### config.mk
export PLATFORM = ihp-sg13g2
export DESIGN_NAME = adpll_gain_scheduler
export DESIGN_NICKNAME = d
export VERILOG_FILES = /design/src/rtl/adpll_gain_scheduler.sv
export SDC_FILE = /design/constraint.sdc
export NUM_CORES = 1
export LEC_CHECK = 0
export BUFFER_PORTS_ARGS = -buffer_cell sg13g2_buf_2
export CAP_MARGIN = 20
export CORE_UTILIZATION = 49
export CTS_CLUSTER_DIAMETER = 50
export DETAILED_ROUTE_END_ITERATION = 7
export GPL_TIMING_DRIVEN = 1
export HOLD_SLACK_MARGIN = 0.03
export PLACE_DENSITY_LB_ADDON = 0.08
export SYNTH_ARGS = -nofsm -noshare
export SYNTH_HDL_FRONTEND = slang
export SYNTH_SLANG_ARGS = --single-unit
export TNS_END_PERCENT = 30
### constraint.sdc
create_clock -name fpga_clk_i -period 1.7 [get_ports fpga_clk_i]
set_input_delay 0.085 -clock fpga_clk_i [delete_from_list [all_inputs] [get_ports fpga_clk_i]]
set_output_delay 0.085 -clock fpga_clk_i [all_outputs]
set_load 0.01 [all_outputs]
### src/rtl/adpll_gain_scheduler.sv
// Gear-shift and lock controller for one NetworkRing ADPLL node (acquire/shift/track gain scheduling).
// Optional macro ADPLL_GAIN_RAMP_EN: ramp gains one LSB per sample from acq to trk during SHIFT.
module adpll_gain_scheduler #(
  parameter int PDET_WIDTH   = 5,
  parameter int KP_WIDTH     = 5,
  parameter int KI_WIDTH     = 7,
  parameter int LOCK_THRESH  = 2,
  parameter int LOCK_COUNT   = 1024,
  parameter int SHIFT_HOLD   = 16,
  parameter int UNLOCK_COUNT = 8
) (
  input  logic                  fpga_clk_i,
  input  logic                  reset_i,
  input  logic                  enable_i,
  input  logic                  sample_i,
  input  logic [PDET_WIDTH-1:0] error_i,
  input  logic [KP_WIDTH-1:0]   kp_acq_i,
  input  logic [KI_WIDTH-1:0]   ki_acq_i,
  input  logic [KP_WIDTH-1:0]   kp_trk_i,
  input  logic [KI_WIDTH-1:0]   ki_trk_i,
  output logic [KP_WIDTH-1:0]   kp_o,
  output logic [KI_WIDTH-1:0]   ki_o,
  output logic                  loop_en_o,
  output logic                  lock_o,
  output logic                  lost_lock_o,
  output logic [1:0]            state_o
);

  localparam int HIT_W  = $clog2(LOCK_COUNT + 1);
  localparam int HOLD_W = $clog2(SHIFT_HOLD + 1);
  localparam int MISS_W = $clog2(UNLOCK_COUNT + 1);

  localparam logic [PDET_WIDTH-1:0] THRESH_V = PDET_WIDTH'(LOCK_THRESH);
  localparam logic [HIT_W-1:0]      LOCK_V   = HIT_W'(LOCK_COUNT);
  localparam logic [HOLD_W-1:0]     HOLD_V   = HOLD_W'(SHIFT_HOLD);
  localparam logic [MISS_W-1:0]     UNLOCK_V = MISS_W'(UNLOCK_COUNT);

  typedef enum logic [1:0] {
    S_IDLE  = 2'b00,
    S_ACQ   = 2'b01,
    S_SHIFT = 2'b10,
    S_TRACK = 2'b11
  } state_t;

  // Magnitude with the most negative code saturated to the largest positive code.
  function automatic logic [PDET_WIDTH-1:0] sat_abs(input logic signed [PDET_WIDTH-1:0] e);
    logic signed [PDET_WIDTH-1:0] neg;
    neg = -e;
    if (e == {1'b1, {(PDET_WIDTH-1){1'b0}}})
      sat_abs = {1'b0, {(PDET_WIDTH-1){1'b1}}};
    else if (e[PDET_WIDTH-1])
      sat_abs = $unsigned(neg);
    else
      sat_abs = $unsigned(e);
  endfunction

`ifdef ADPLL_GAIN_RAMP_EN
  function automatic logic [KP_WIDTH-1:0] step_kp(input logic [KP_WIDTH-1:0] cur,
                                                  input logic [KP_WIDTH-1:0] tgt);
    if (cur < tgt)      step_kp = cur + 1'b1;
    else if (cur > tgt) step_kp = cur - 1'b1;
    else                step_kp = cur;
  endfunction

  function automatic logic [KI_WIDTH-1:0] step_ki(input logic [KI_WIDTH-1:0] cur,
                                                  input logic [KI_WIDTH-1:0] tgt);
    if (cur < tgt)      step_ki = cur + 1'b1;
    else if (cur > tgt) step_ki = cur - 1'b1;
    else                step_ki = cur;
  endfunction
`endif

  // Stage p0: qualify the incoming sample
  logic signed [PDET_WIDTH-1:0] err_p0;
  logic [PDET_WIDTH-1:0]        mag_p0;
  logic                         vld_p0;
  logic                         in_win_p0;

  assign err_p0    = error_i;
  assign mag_p0    = sat_abs(err_p0);
  assign vld_p0    = sample_i;
  assign in_win_p0 = (mag_p0 <= THRESH_V);

  // Stage p1: registered state, counters and outputs
  state_t              state_p1, state_nxt;
  logic [HIT_W-1:0]    hit_p1, hit_nxt;
  logic [HOLD_W-1:0]   hold_p1, hold_nxt;
  logic [MISS_W-1:0]   miss_p1, miss_nxt;
  logic [KP_WIDTH-1:0] kp_p1, kp_nxt;
  logic [KI_WIDTH-1:0] ki_p1, ki_nxt;
  logic                loop_en_p1, lock_p1, lost_p1, lost_nxt;

  always_comb begin
    state_nxt = state_p1;
    hit_nxt   = hit_p1;
    hold_nxt  = hold_p1;
    miss_nxt  = miss_p1;
    kp_nxt    = kp_p1;
    ki_nxt    = ki_p1;
    lost_nxt  = 1'b0;
    if (!enable_i) begin
      // Dropping the run request wins over any sample-driven transition.
      state_nxt = S_IDLE;
      hit_nxt   = '0;
      hold_nxt  = '0;
      miss_nxt  = '0;
      kp_nxt    = kp_acq_i;
      ki_nxt    = ki_acq_i;
    end else begin
      unique case (state_p1)
        S_IDLE: begin
          state_nxt = S_ACQ;
          kp_nxt    = kp_acq_i;
          ki_nxt    = ki_acq_i;
        end
        S_ACQ: begin
          kp_nxt = kp_acq_i;
          ki_nxt = ki_acq_i;
          if (vld_p0) begin
            if (!in_win_p0) begin
              hit_nxt = '0;
            end else if ((hit_p1 + 1'b1) == LOCK_V) begin
              state_nxt = S_SHIFT;
              hit_nxt   = '0;
`ifndef ADPLL_GAIN_RAMP_EN
              kp_nxt    = kp_trk_i;
              ki_nxt    = ki_trk_i;
`endif
            end else begin
              hit_nxt = hit_p1 + 1'b1;
            end
          end
        end
        S_SHIFT: begin
`ifdef ADPLL_GAIN_RAMP_EN
          if (vld_p0) begin
            kp_nxt   = step_kp(kp_p1, kp_trk_i);
            ki_nxt   = step_ki(ki_p1, ki_trk_i);
            hold_nxt = (hold_p1 == HOLD_V) ? hold_p1 : hold_p1 + 1'b1;
            if (kp_nxt == kp_trk_i && ki_nxt == ki_trk_i && hold_nxt >= HOLD_V) begin
              state_nxt = S_TRACK;
              hold_nxt  = '0;
            end
          end
`else
          kp_nxt = kp_trk_i;
          ki_nxt = ki_trk_i;
          if (vld_p0) begin
            if ((hold_p1 + 1'b1) == HOLD_V) begin
              state_nxt = S_TRACK;
              hold_nxt  = '0;
            end else begin
              hold_nxt = hold_p1 + 1'b1;
            end
          end
`endif
        end
        S_TRACK: begin
          kp_nxt = kp_trk_i;
          ki_nxt = ki_trk_i;
          if (vld_p0) begin
            if (in_win_p0) begin
              miss_nxt = '0;
            end else if ((miss_p1 + 1'b1) == UNLOCK_V) begin
              state_nxt = S_ACQ;
              miss_nxt  = '0;
              hit_nxt   = '0;
              hold_nxt  = '0;
              lost_nxt  = 1'b1;
              kp_nxt    = kp_acq_i;
              ki_nxt    = ki_acq_i;
            end else begin
              miss_nxt = miss_p1 + 1'b1;
            end
          end
        end
        default: state_nxt = S_IDLE;
      endcase
    end
  end

  always_ff @(posedge fpga_clk_i) begin
    if (reset_i) begin
      state_p1   <= S_IDLE;
      hit_p1     <= '0;
      hold_p1    <= '0;
      miss_p1    <= '0;
      kp_p1      <= '0;
      ki_p1      <= '0;
      loop_en_p1 <= 1'b0;
      lock_p1    <= 1'b0;
      lost_p1    <= 1'b0;
    end else begin
      state_p1   <= state_nxt;
      hit_p1     <= hit_nxt;
      hold_p1    <= hold_nxt;
      miss_p1    <= miss_nxt;
      kp_p1      <= kp_nxt;
      ki_p1      <= ki_nxt;
      loop_en_p1 <= (state_nxt != S_IDLE);
      lock_p1    <= (state_nxt == S_TRACK);
      lost_p1    <= lost_nxt;
    end
  end

  assign kp_o        = kp_p1;
  assign ki_o        = ki_p1;
  assign loop_en_o   = loop_en_p1;
  assign lock_o      = lock_p1;
  assign lost_lock_o = lost_p1;
  assign state_o     = state_p1;

endmodule

# Word level (Yosys, flattened, before mapping)
# Index checks and enable logic that the tools add are counted.
[classes] add_sub_neg=4 n_lt_le_gt_ge=1 n_eq_ne=13 n_mux=44 bitwise=3 n_reduce_logical=9
[ops] op="two-way mux 5 bit" count=14
[ops] op="two-way mux 11 bit" count=6
[ops] op="two-way mux 7 bit" count=7
[ops] op="one-hot mux 7 bit (4 select lines)" count=1
[ops] op="one-hot mux 11 bit (2 select lines)" count=1
[ops] op="one-hot mux 5 bit (4 select lines)" count=1
[ops] op="two-way mux 2 bit" count=9
[ops] op="adder 11 x 1 -> 11 bit, second input constant" count=1
[ops] op="equality test 11 bit, second input constant" count=1
[ops] op="equality test 5 bit, second input constant" count=2
[ops] op="!= test 2 bit, second input constant" count=5
[ops] op="one-hot mux 5 bit (2 select lines)" count=1
[ops] op="AND reduction 5 bit" count=2
[ops] op="two-way mux 4 bit" count=2
[ops] op="one-hot mux 2 bit (4 select lines)" count=1
[ops] op="equality test 2 bit, second input constant" count=3
[ops] op="nonzero test 2 bit" count=3
[ops] op="adder 5 x 1 -> 5 bit, second input constant" count=1
[ops] op="less-or-equal comparator 5 x 2 -> 1 bit, second input constant" count=1
[ops] op="negator 5 bit" count=1
[ops] op="OR reduction 5 bit" count=1
[ops] op="adder 4 x 1 -> 4 bit, second input constant" count=1
[ops] op="equality test 4 bit, second input constant" count=1
[ops] op="NOT 1 bit" count=3
[ops] op="other kinds (5)" count=5
[word_totals] reg_bits=37 inputBits=33 out_inout_bits=17 word_cells=83

# Logic depth before layout (Yosys ltp)
# Gate-level depths: netlist (run 1).
[logic_depth] ltp_word=9 mapped_depth=7 depth_no_buf=5

# Worst setup path before layout (run 1)
# No wires, ideal clock.
[synth_timing] kind="register to register" start="reg state_p1[0], in the netlist state_o[0]" end="reg ki_p1[2], in the netlist ki_o[2]" setup_time_ns=0.122 arrival_ns=1.503 t_required_ns=1.578 slack_ns=0.075 stages_incl_launch_ff=8 path_buffers=2 period_less_slack_ns=1.625 path_cell_list="dfrbpq_1 and2_1 buf_8 nand4_1 or4_1 a221oi_1 buf_8 mux2_1"
[synth_between] elab_chain_cells=3 word_cells_on_any_way=6 cone_classes="eq/ne (3); mux (2); reduce/logical (1)"
[synth_rtl] item="from (decl)" line="85" source="state_t state_p1, state_nxt;"
[synth_rtl] item="from (signal assigned)" line="194" source="state_p1 <= state_nxt;"
[synth_rtl] item="equality test 2 bit, or another cell as far along" line="110" source="unique case (state_p1)"
[synth_rtl] item="one-hot mux 7 bit (4 select lines) (*)" line="110"
[synth_rtl] item="two-way mux 7 bit (*)" line="101" source="if (!enable_i) begin"
[synth_rtl] item="to (signal assigned)" line="199" source="ki_p1 <= ki_nxt;"
[synth_rtl] item="to (decl)" line="90" source="logic [KI_WIDTH-1:0] ki_p1, ki_nxt;"
# Every way passes the cells marked *; elsewhere a longest branch is shown, timed or not.
# A chain may end at the register's enable or synchronous reset.

# Worst setup path in the final report (run 1)
[layout_timing] start="reg hit_p1[1]" end="reg kp_p1[2], in the netlist kp_o[2]"
[layout_between] elab_chain_cells=7
[layout_rtl] item="from (decl)" line="86" source="logic [HIT_W-1:0] hit_p1, hit_nxt;"
[layout_rtl] item="from (signal assigned)" line="195" source="hit_p1 <= hit_nxt;"
[layout_rtl] item="adder 11 x 1 -> 11 bit" line="122" source="end else if ((hit_p1 + 1'b1) == LOCK_V) begin"
[layout_rtl] item="equality test 11 bit" line="122"
[layout_rtl] item="two-way mux 5 bit" line="122"
[layout_rtl] item="two-way mux 5 bit" line="120" source="if (!in_win_p0) begin"
[layout_rtl] item="two-way mux 5 bit" line="119" source="if (vld_p0) begin"
[layout_rtl] item="one-hot mux 5 bit (4 select lines)" line="110"
[layout_rtl] item="two-way mux 5 bit" line="101"
[layout_rtl] item="to (signal assigned)" line="198" source="kp_p1 <= kp_nxt;"
[layout_rtl] item="to (decl)" line="89" source="logic [KP_WIDTH-1:0] kp_p1, kp_nxt;"
# No other way between the ends.

==> results of run 1 <==
==> worst min-delay path: cells and delay by family <==
family | cells | cell delay, ns
buffers and inverters | 1 | 0.09
AND/OR/NAND/NOR | 1 | 0.06
AO/OA/AOI/OAI | 1 | 0.06
==> stage by stage <==
| step | cell area, um^2 | hold slack, ns | power [mW] | util [%] | worst slack (ns) |
|---|---|---|---|---|---|
| after floorplan | 3823 | 0.2088 | 1.261 | - | 0.07509 |
| after global placement | 4266 | 0.2677 | 1.304 | 60.37 | 0.1326 |
| after detailed placement | 4266 | 0.2782 | 1.306 | 60.37 | 0.1038 |
| after CTS | 4413 | 0.07869 | 1.700 | 62.46 | 0.09200 |
| after global routing | 4429 | 0.07706 | 1.747 | 62.69 | 0.08466 |
| final | 4429 | 0.09765 | 1.680 | 62.69 | 0.1782 |
==> layout make-up <==
type	count	area (um^2)	share of cell area, %
clock buffers	9	130.6	2.950
clock inverters	3	16.33	0.3687
inverters	10	54.43	1.229
multi-input cells	156	1582	35.72
flip-flops and latches	37	1813	40.93
tie cells	37	268.5	6.063
repair buffers	65	564.3	12.74
==> state kept, by name, indices dropped and copies added, names as in the netlist <==
| name | cells |
|---|---|
| loop_en_o | 1 |
| lock_o | 1 |
| lost_lock_o | 1 |
| kp_o | 5 |
| miss_p1 | 4 |
| hold_p1 | 5 |
| ki_o | 7 |
| state_o | 2 |
| hit_p1 | 11 |
==> cell usage after synthesis, types with 4 or more instances <==
library cell   n
dfrbpq_1      37
nor2b_1       25
a21oi_1       18
o21ai_1       17
nand2_1       14
nor2_1        12
inv_1         10
mux2_1        10
nand4_1        9
nor3_1         9
and2_1         8
buf_1          8
nand3_1        8
a21o_1         4
or3_1          4
==> report_power, final <==
group	internal [mW]	switching, mW	total (mW)
registers	1.19	0.00322	1.19
clock network	0.199	0.189	0.388
logic	0.0510	0.0466	0.0976
==> per-layer routing <==
layer	wire (um)	global-route usage, %
Metal2	3314	16.20
Metal3	2657	9.354
Metal4	138	0
Metal5	0	0
==> what timing repair did <==
| action | CTS | global route |
|---|---|---|
| setup buffers | 0 | 2 |
| hold endpoints to repair | 0 | 0 |
| endpoints found under the setup margin | 0 | 9 |
==> path summary, 6_finish.rpt <==
kind | from | end | slack, ns | depth (start not counted)
worst min register to register | hold_p1[4]$_SDFFE_PP0P_ | hold_p1[4]$_SDFFE_PP0P_ | 0.30 | 1
worst min-delay path | sample_i | hold_p1[0]$_SDFFE_PP0P_ | 0.1 | 3
worst max-delay path | hit_p1[1]$_SDFFE_PP0P_ | kp_o[2]$_SDFF_PP0_ | 0.18 | 7
worst max register to register | hit_p1[1]$_SDFFE_PP0P_ | kp_o[2]$_SDFF_PP0_ | 0.18 | 7
==> cells in the final DEF (no fill, tap or decap), drive strengths merged, types with 3 or more instances in the layout <==
master,netlist,final
a21oi,18,18
nand2,14,14
nand3b,3,3
dfrbpq,37,37
buf,10,74
nand3,8,8
and3,3,3
and2,8,8
a21o,4,4
mux2,12,12
nand2b,3,3
inv,10,13
nor2b,25,25
o21ai,17,17
nor3,9,9
nor2,12,12
nand4,9,9
tiehi,1,37
or3,5,5
==> logic make-up after synthesis <==
family | after synthesis | share of synthesized area [%]
and+or+nand+nor | 103 | 27.15
AOI/OAI and AO/OA | 41 | 11.05
DFF | 37 | 50.89
buffers and inverters | 20 | 4.483
muxes | 12 | 6.215
other | 1 | 0.2038
==> reports/qor.yml, run 1 <==
synth:
  syn_avg_cell_area_um2: 16.64
  yosys_warnings: 1
  synthTopCellsByArea: "dfrbpq_1 (51%), nor2b_1 (6.4%), mux2_1 (5.1%)"
  syn-instance-count: 214
  synth_top_area_share_pct: 50.89
  syn_area_mm2: 0.003562
  synth_cell_types: 26
  ys_seq_area_share_pct: 50.89
  synth_flop_cell: "dfrbpq_1"
  synth-seq-cells: 37
  synth_area_leader_cell: "dfrbpq_1"
cts:
  htreeDepth: 3
  cts_tree: "built"
  clk_pin_slew_worst_paths_ns: 0.04
  cts_root_buffer: "buf_4"
  clk_latency_ns: 0.22
  cts_made_buffers: 9
  clockBufferDepth: 2
  cts_num_sinks: 37
  cts_resized: 0
  cts-hold-fix-buffers: 0
timing:
  hold_violations: 0
  finalSetupViolCount: 0
  maxSlewViolCount: 0
  worst_pin_slew_ns: 0.2826
  maxSlewHeadroom_pct: 88.73
  fin_tns_setup_ns: 0
  skew_ns: 0.003839
  finalCriticalPeriod_ns: 1.522
  rsz0062_at_grt: "no"
  max_freq_mhz: 657.1
  drv_fanout: 0
  post-route-period-util_pct: 89.52
grt:
  grt_pass1_vias: 1677
  grt_usage_pct: 6.184
  overflow: 0
  grt_pass1_wl_mm: 9.792
  grt_max_degree: 9
  antenna_found_initial: 0
routing:
  avgViaCountPerCell: 5.224
  drc: 0
  first_pass_iters: 4
  drt_iter0_markers: 97
  vias: 1656
  ant_nets: 0
  drt_wl_total_mm: 6.109
  routedWlPerCell_um: 19.27
placed_design:
  portBuffers: 49
  place_inst: 303
  hpwlAfterDp_mm: 4.906
  gp_congestion: 0.5078
worst_setup_path:
  crit_chain: "and4_1 -> nand4_1 -> or4_1 -> a221oi_1 -> buf_2 -> buf_2 -> mux2_1"
  path_class: "reg2reg"
  cp_top_family: "simple AND/OR/NAND/NOR gates"
  crit_fanout: 8
  worst_ep_required_time_ns: 1.80
  arrival_ns: 1.62
  start_kind: "flop"
  cp_slowest_cell: "or4_1"
  endpoint_kind: "flop"
  path_buf_inv: 2
  worst_path_most_repeated_cell: "buf_2"
  max_stage_delay_ns: 0.23
final_layout:
  drive_above_1_share_pct: 19.87
  diodes: 0
  fill_cells: 390
  area_growth_pct: 24.35
  instances_no_fill: 317
  fin_nets: 349
floorplanning:
  die_w_um: 120.3
  start_util_pct: 50.41
  core-area_mm2: 0.007065
  die_y_um: 120.3
  design.die.area_mm2: 0.01446
  n_tap_cell: 0
  rows: 22
  ios: 50
flow_run:
  maxCapViolations: 0
pwr:
  cellLeakagePower_nw: 180.4
  power_density_mw_per_mm2: 379.4
  vdd_drop_max_mv: 3.195
outcome:
  status: "finished clean"
hold_path:
  hold_class: "in2reg"
No activity file was read; power rests on OpenSTA's default activity.
==> run 2: changes to the inputs <==
==> constraint.sdc (replaced) <==
create_clock -name fpga_clk_i -period 1.7 [get_ports fpga_clk_i]
set_input_delay 0.34 -clock fpga_clk_i [delete_from_list [all_inputs] [get_ports fpga_clk_i]]
set_output_delay 0.34 -clock fpga_clk_i [all_outputs]
set_load 0.01 [all_outputs]
==> run 2 against run 1 <==
Compared with the run above: via count up 1.9%; combinational power up 0.4%; clock skew up 0.00078 ns; count of clock-buffer cells in the layout unchanged; die area unchanged; hold slack better by 0.19 ns.
==> reports/qor.yml, run 2 (synthesis results as in run 1) <==
worst_setup_path:
  path_class: "reg2reg"
  r2r_slack_ns: 0.21
  start_kind: "flop"
  crit_chain: "and4_1 -> nand4_1 -> or4_1 -> a221oi_1 -> buf_2 -> buf_8 -> mux2_1"
  cp_slowest_cell: "or4_1"
  critPathLaunch: "hit_p1[1]$_SDFFE_PP0P_"
  worst_ep_required_time_ns: 1.81
  r2r.worst_path.cells: 7
  endpoint: "kp_o[1]$_SDFF_PP0_"
  cp.depth: 7
  reg2reg_to: "kp_o[1]$_SDFF_PP0_"
  path_buf_inv: 2
  max_stage_delay_ns: 0.23
  endpoint_kind: "flop"
  cp_top_family: "simple AND/OR/NAND/NOR gates"
  r2r-start: "hit_p1[1]$_SDFFE_PP0P_"
  crit_fanout: 8
  arrival_ns: 1.60
floorplanning:
  ios: 50
  n_tap_cell: 0
  rows: 22
  design.die.area_mm2: 0.01446
  core-area_mm2: 0.007065
  start_util_pct: 50.41
  die_w_um: 120.3
  die_y_um: 120.3
routing:
  drc: 0
  first_pass_iters: 4
  vias: 1688
  drt_iter0_markers: 74
  ant_nets: 0
  avgViaCountPerCell: 5.308
  drt_wl_total_mm: 6.035
  routedWlPerCell_um: 18.98
timing:
  maxSlewHeadroom_pct: 91.24
  skew_ns: 0.004619
  max_freq_mhz: 669.6
  finalCriticalPeriod_ns: 1.493
  maxSlewViolCount: 0
  post-route-period-util_pct: 87.85
  fin_tns_setup_ns: 0
  hold_violations: 0
  finalSetupViolCount: 0
  rsz0062_at_grt: "no"
  worst_pin_slew_ns: 0.2196
  drv_fanout: 0
hold_path:
  hold_class: "reg2reg"
grt:
  grt_pass1_vias: 1687
  grt_max_degree: 9
  grt_pass1_wl_mm: 9.756
  antenna_found_initial: 0
  grt_usage_pct: 6.163
  overflow: 0
cts:
  cts_tree: "built"
  clk_latency_ns: 0.22
  cts_made_buffers: 9
  clockBufferDepth: 2
  htreeDepth: 3
  cts-hold-fix-buffers: 0
  post_cts.repair.setup_buffers: 0
  clk_pin_slew_worst_paths_ns: 0.04
  cts_num_sinks: 37
  cts_resized: 0
  cts_root_buffer: "buf_4"
pwr:
  power_density_mw_per_mm2: 378.5
  vdd_drop_max_mv: 4.833
  fin_total_pwr_mw: 1.685
  cellLeakagePower_nw: 179.9
final_layout:
  fin_nets: 350
  drive_above_1_share_pct: 19.81
  largest_reg_flops: 11
  area_growth_pct: 24.96
  diodes: 0
  final_cell_mix: "buf_2 (50), dfrbpq_1 (37), tiehi (37)"
  mostFrequentLayoutCell: "buf_2"
  top_register: "hit_p1"
placed_design:
  gp_congestion: 0.5089
  hpwlAfterDp_mm: 4.871
  portBuffers: 49
outcome:
  status: "finished clean"
flow_run:
  maxCapViolations: 0
[run 2: changes by cell type in the layout (fill, tap and decap cells not counted), sizes merged]
cell | previous run | this run
buf | 74 | 75
[run 2: area by class of cell]
| cell class | count | area [um^2] |
|---|---|---|
| clock buffers | 9 | 130.6 |
| clock inverters | 3 | 16.33 |
| fillers | 382 | 2615 |
| inverters | 10 | 54.43 |
| multi-input cells | 156 | 1582 |
| flip-flops and latches | 37 | 1813 |
| tie cells | 37 | 268.5 |
| repair buffers | 66 | 586.1 |
[run 2: report_power, final]
group,internal [mW],switching (mW)
Clock,0.199,0.193
Sequential,1.19,0.00314
Combinational,0.0518,0.0461
[run 2: metrics by stage]
stage	area [um^2]	cells	util, %	hold WS, ns	setup WS [ns]
final	4451	318	62.99	0.2839	0.2066
after global routing	4451	318	62.99	0.3090	0.1036
after floorplan	3823	250	-	0.2537	0.01045
after global placement	4304	306	60.91	0.2660	0.1551
after CTS	4451	318	62.99	0.2856	0.1810
after detailed placement	4304	306	60.91	0.2735	0.1326
[run 2: worst reg2reg max path, stage by stage (launching register included)]
cell	delay, ns
dfrbpq_1	0.22
and4_1	0.21
nand4_1	0.17
or4_1	0.23
a221oi_1	0.14
buf_2	0.15
buf_8	0.11
mux2_1	0.16
[run 2: how the worst min path moves through the flow]
stage | end | slack, ns | startpoint | cells after the start
after floorplan | hit_p1[10]$_SDFFE_PP0P_ | 0.25 | hit_p1[10]$_SDFFE_PP0P_ | 2
after global placement | hit_p1[10]$_SDFFE_PP0P_ | 0.27 | hit_p1[10]$_SDFFE_PP0P_ | 2
after detailed placement | hold_p1[4]$_SDFFE_PP0P_ | 0.27 | hold_p1[4]$_SDFFE_PP0P_ | 1
after CTS | hold_p1[4]$_SDFFE_PP0P_ | 0.29 | hold_p1[4]$_SDFFE_PP0P_ | 1
after global routing | hold_p1[4]$_SDFFE_PP0P_ | 0.31 | hold_p1[4]$_SDFFE_PP0P_ | 1
final | hold_p1[4]$_SDFFE_PP0P_ | 0.28 | hold_p1[4]$_SDFFE_PP0P_ | 1
[run 2: metal layers]
| metal | vias up | GRT usage (%) | wire length [um] |
|---|---|---|---|
| Metal5 | - | 0 | 2 |
| Metal2 | 725 | 15.04 | 3252 |
| Metal4 | 2 | 0.2309 | 91 |
| Metal1 | 945 | - | - |
| Metal3 | 16 | 9.982 | 2688 |
==> run 3: changes to the inputs <==
BUFFER_PORTS_ARGS = default   (was -buffer_cell sg13g2_buf_2)
CORE_UTILIZATION = 56   (was 49)
DONT_BUFFER_PORTS = 1   (was default)
==> run 3 against run 2 <==
Compared with the run above: core utilization increased by 3.2 points; final area shrank 11%; global-route usage up 0.72 points; via count fell by 8.8%; die area down 8.9%; clock power is 2% higher; setup slack worse by 0.036 ns; sequential cell count unchanged; clock skew down 0.00072 ns; sequential share of layout area rose by 5.0 points; sequential power about the same; critical endpoint is now ki_o[6]$_SDFF_PP0_.
==> reports/qor.yml, run 3 (synthesis results as in run 1) <==
cts:
  cts_made_buffers: 9
  cts_root_buffer: "buf_4"
  post_cts.repair.setup_buffers: 0
  clk_latency_ns: 0.22
  clockBufferDepth: 2
  cts_num_sinks: 37
  cts-hold-fix-buffers: 0
  htreeDepth: 3
  cts_tree: "built"
  clk_pin_slew_worst_paths_ns: 0.04
timing:
  post-route-period-util_pct: 89.98
  maxSlewHeadroom_pct: 88.55
  fin_tns_setup_ns: 0
  skew_ns: 0.003896
  drv_fanout: 0
  hold_violations: 0
  worst_pin_slew_ns: 0.2872
  max_freq_mhz: 653.7
  finalCriticalPeriod_ns: 1.530
  maxSlewViolCount: 0
  rsz0062_at_grt: "no"
  setup_slack_ns: 0.1703
  finalSetupViolCount: 0
grt:
  overflow: 0
  grt_usage_pct: 6.881
  grt_max_degree: 26
  antenna_found_initial: 0
  grt_pass1_wl_mm: 9.705
  grt_pass1_vias: 1554
pwr:
  vdd_drop_max_mv: 2.503
  cellLeakagePower_nw: 142.5
  fin_total_pwr_mw: 1.652
  power_density_mw_per_mm2: 416.9
floorplanning:
  n_tap_cell: 0
  die_w_um: 114.8
  rows: 20
  design.die.area_mm2: 0.01317
  ios: 50
  core-area_mm2: 0.005988
  start_util_pct: 59.48
  die_y_um: 114.8
placed_design:
  hpwlAfterDp_mm: 4.840
  portBuffers: 0
  pre_cts_ws_ns: 0.09988
  place_area_mm2: 0.003812
  gp_congestion: 0.5312
final_layout:
  largest_reg_flops: 11
  fin_area_mm2: 0.003963
  top_register: "hit_p1"
  diodes: 0
  drive_above_1_share_pct: 5.283
  fin_nets: 297
  area_growth_pct: 11.26
  final_cell_mix: "dfrbpq_1 (37), tiehi (37), nor2b_1 (25)"
routing:
  ant_nets: 0
  routedWlPerCell_um: 22.87
  first_pass_iters: 4
  drt_iter0_markers: 156
  drt_wl_total_mm: 6.061
  vias: 1539
  drc: 0
  avgViaCountPerCell: 5.808
worst_setup_path:
  r2r_slack_ns: 0.17
  arrival_ns: 1.64
  worst_ep_required_time_ns: 1.81
  start_kind: "flop"
  crit_fanout: 7
  path_class: "reg2reg"
  endpoint_kind: "flop"
outcome:
  status: "finished clean"
flow_run:
  maxCapViolations: 0
hold_path:
  hold_class: "in2reg"
run 3: cell count changes in the layout (fill, tap and decap cells not counted), sizes merged:
cell	change
buf	-53
run 3: through the flow:
stage          hold slack [ns]  utilization [%]  cells
6_report                0.2409            66.18    265
3_5_place_dp            0.2719            63.67    253
5_1_grt                 0.2209            66.18    265
4_1_cts                 0.2351            66.12    265
2_1_floorplan           0.2537                -    250
3_3_place_gp            0.2660            63.67    253
run 3: cell type report:
type | count | area (um^2)
clock buffers | 9 | 130.6
clock inverters | 3 | 16.33
fillers | 299 | 2025
inverters | 10 | 54.43
multi-input cells | 156 | 1582
flip-flops and latches | 37 | 1813
tie cells | 37 | 268.5
repair buffers | 13 | 97.98
run 3: worst max-delay path, stage by stage (launching register included):
cell	delay, ns
dfrbpq_1	0.25
and4_1	0.20
nand4_1	0.16
or4_1	0.23
a221oi_1	0.21
buf_2	0.20
mux2_1	0.18
run 3: per-layer routing:
metal | track usage, % | wire length, um | vias to the layer above | part of all wire, %
Metal1 | - | - | 837 | -
Metal2 | 18.93 | 3454 | 655 | 57
Metal3 | 9.712 | 2391 | 47 | 39
Metal4 | 0 | 215 | 0 | 3.5
Metal5 | 0 | 0 | - | 0
run 3: path summary, 6_finish.rpt:
kind	startpoint	endpoint	cells past startpoint
max	hit_p1[0]$_SDFFE_PP0P_	ki_o[6]$_SDFF_PP0_	6
min	sample_i	hold_p1[0]$_SDFFE_PP0P_	2
max reg2reg	hit_p1[0]$_SDFFE_PP0P_	ki_o[6]$_SDFF_PP0_	6
min reg2reg	hit_p1[10]$_SDFFE_PP0P_	hit_p1[10]$_SDFFE_PP0P_	2
run 3: timing repair:
action / in CTS / in global routing
resized for setup: 0 / 2
endpoints found under the setup margin: 0 / 9
hold endpoints to repair: 0 / 0
run 3: report_power, final:
part	total (mW)	internal [mW]	switching, mW
combinational	0.0525	0.0244	0.0281
clock	0.399	0.199	0.200
sequential	1.20	1.19	0.00919
total	1.65	1.41	0.237
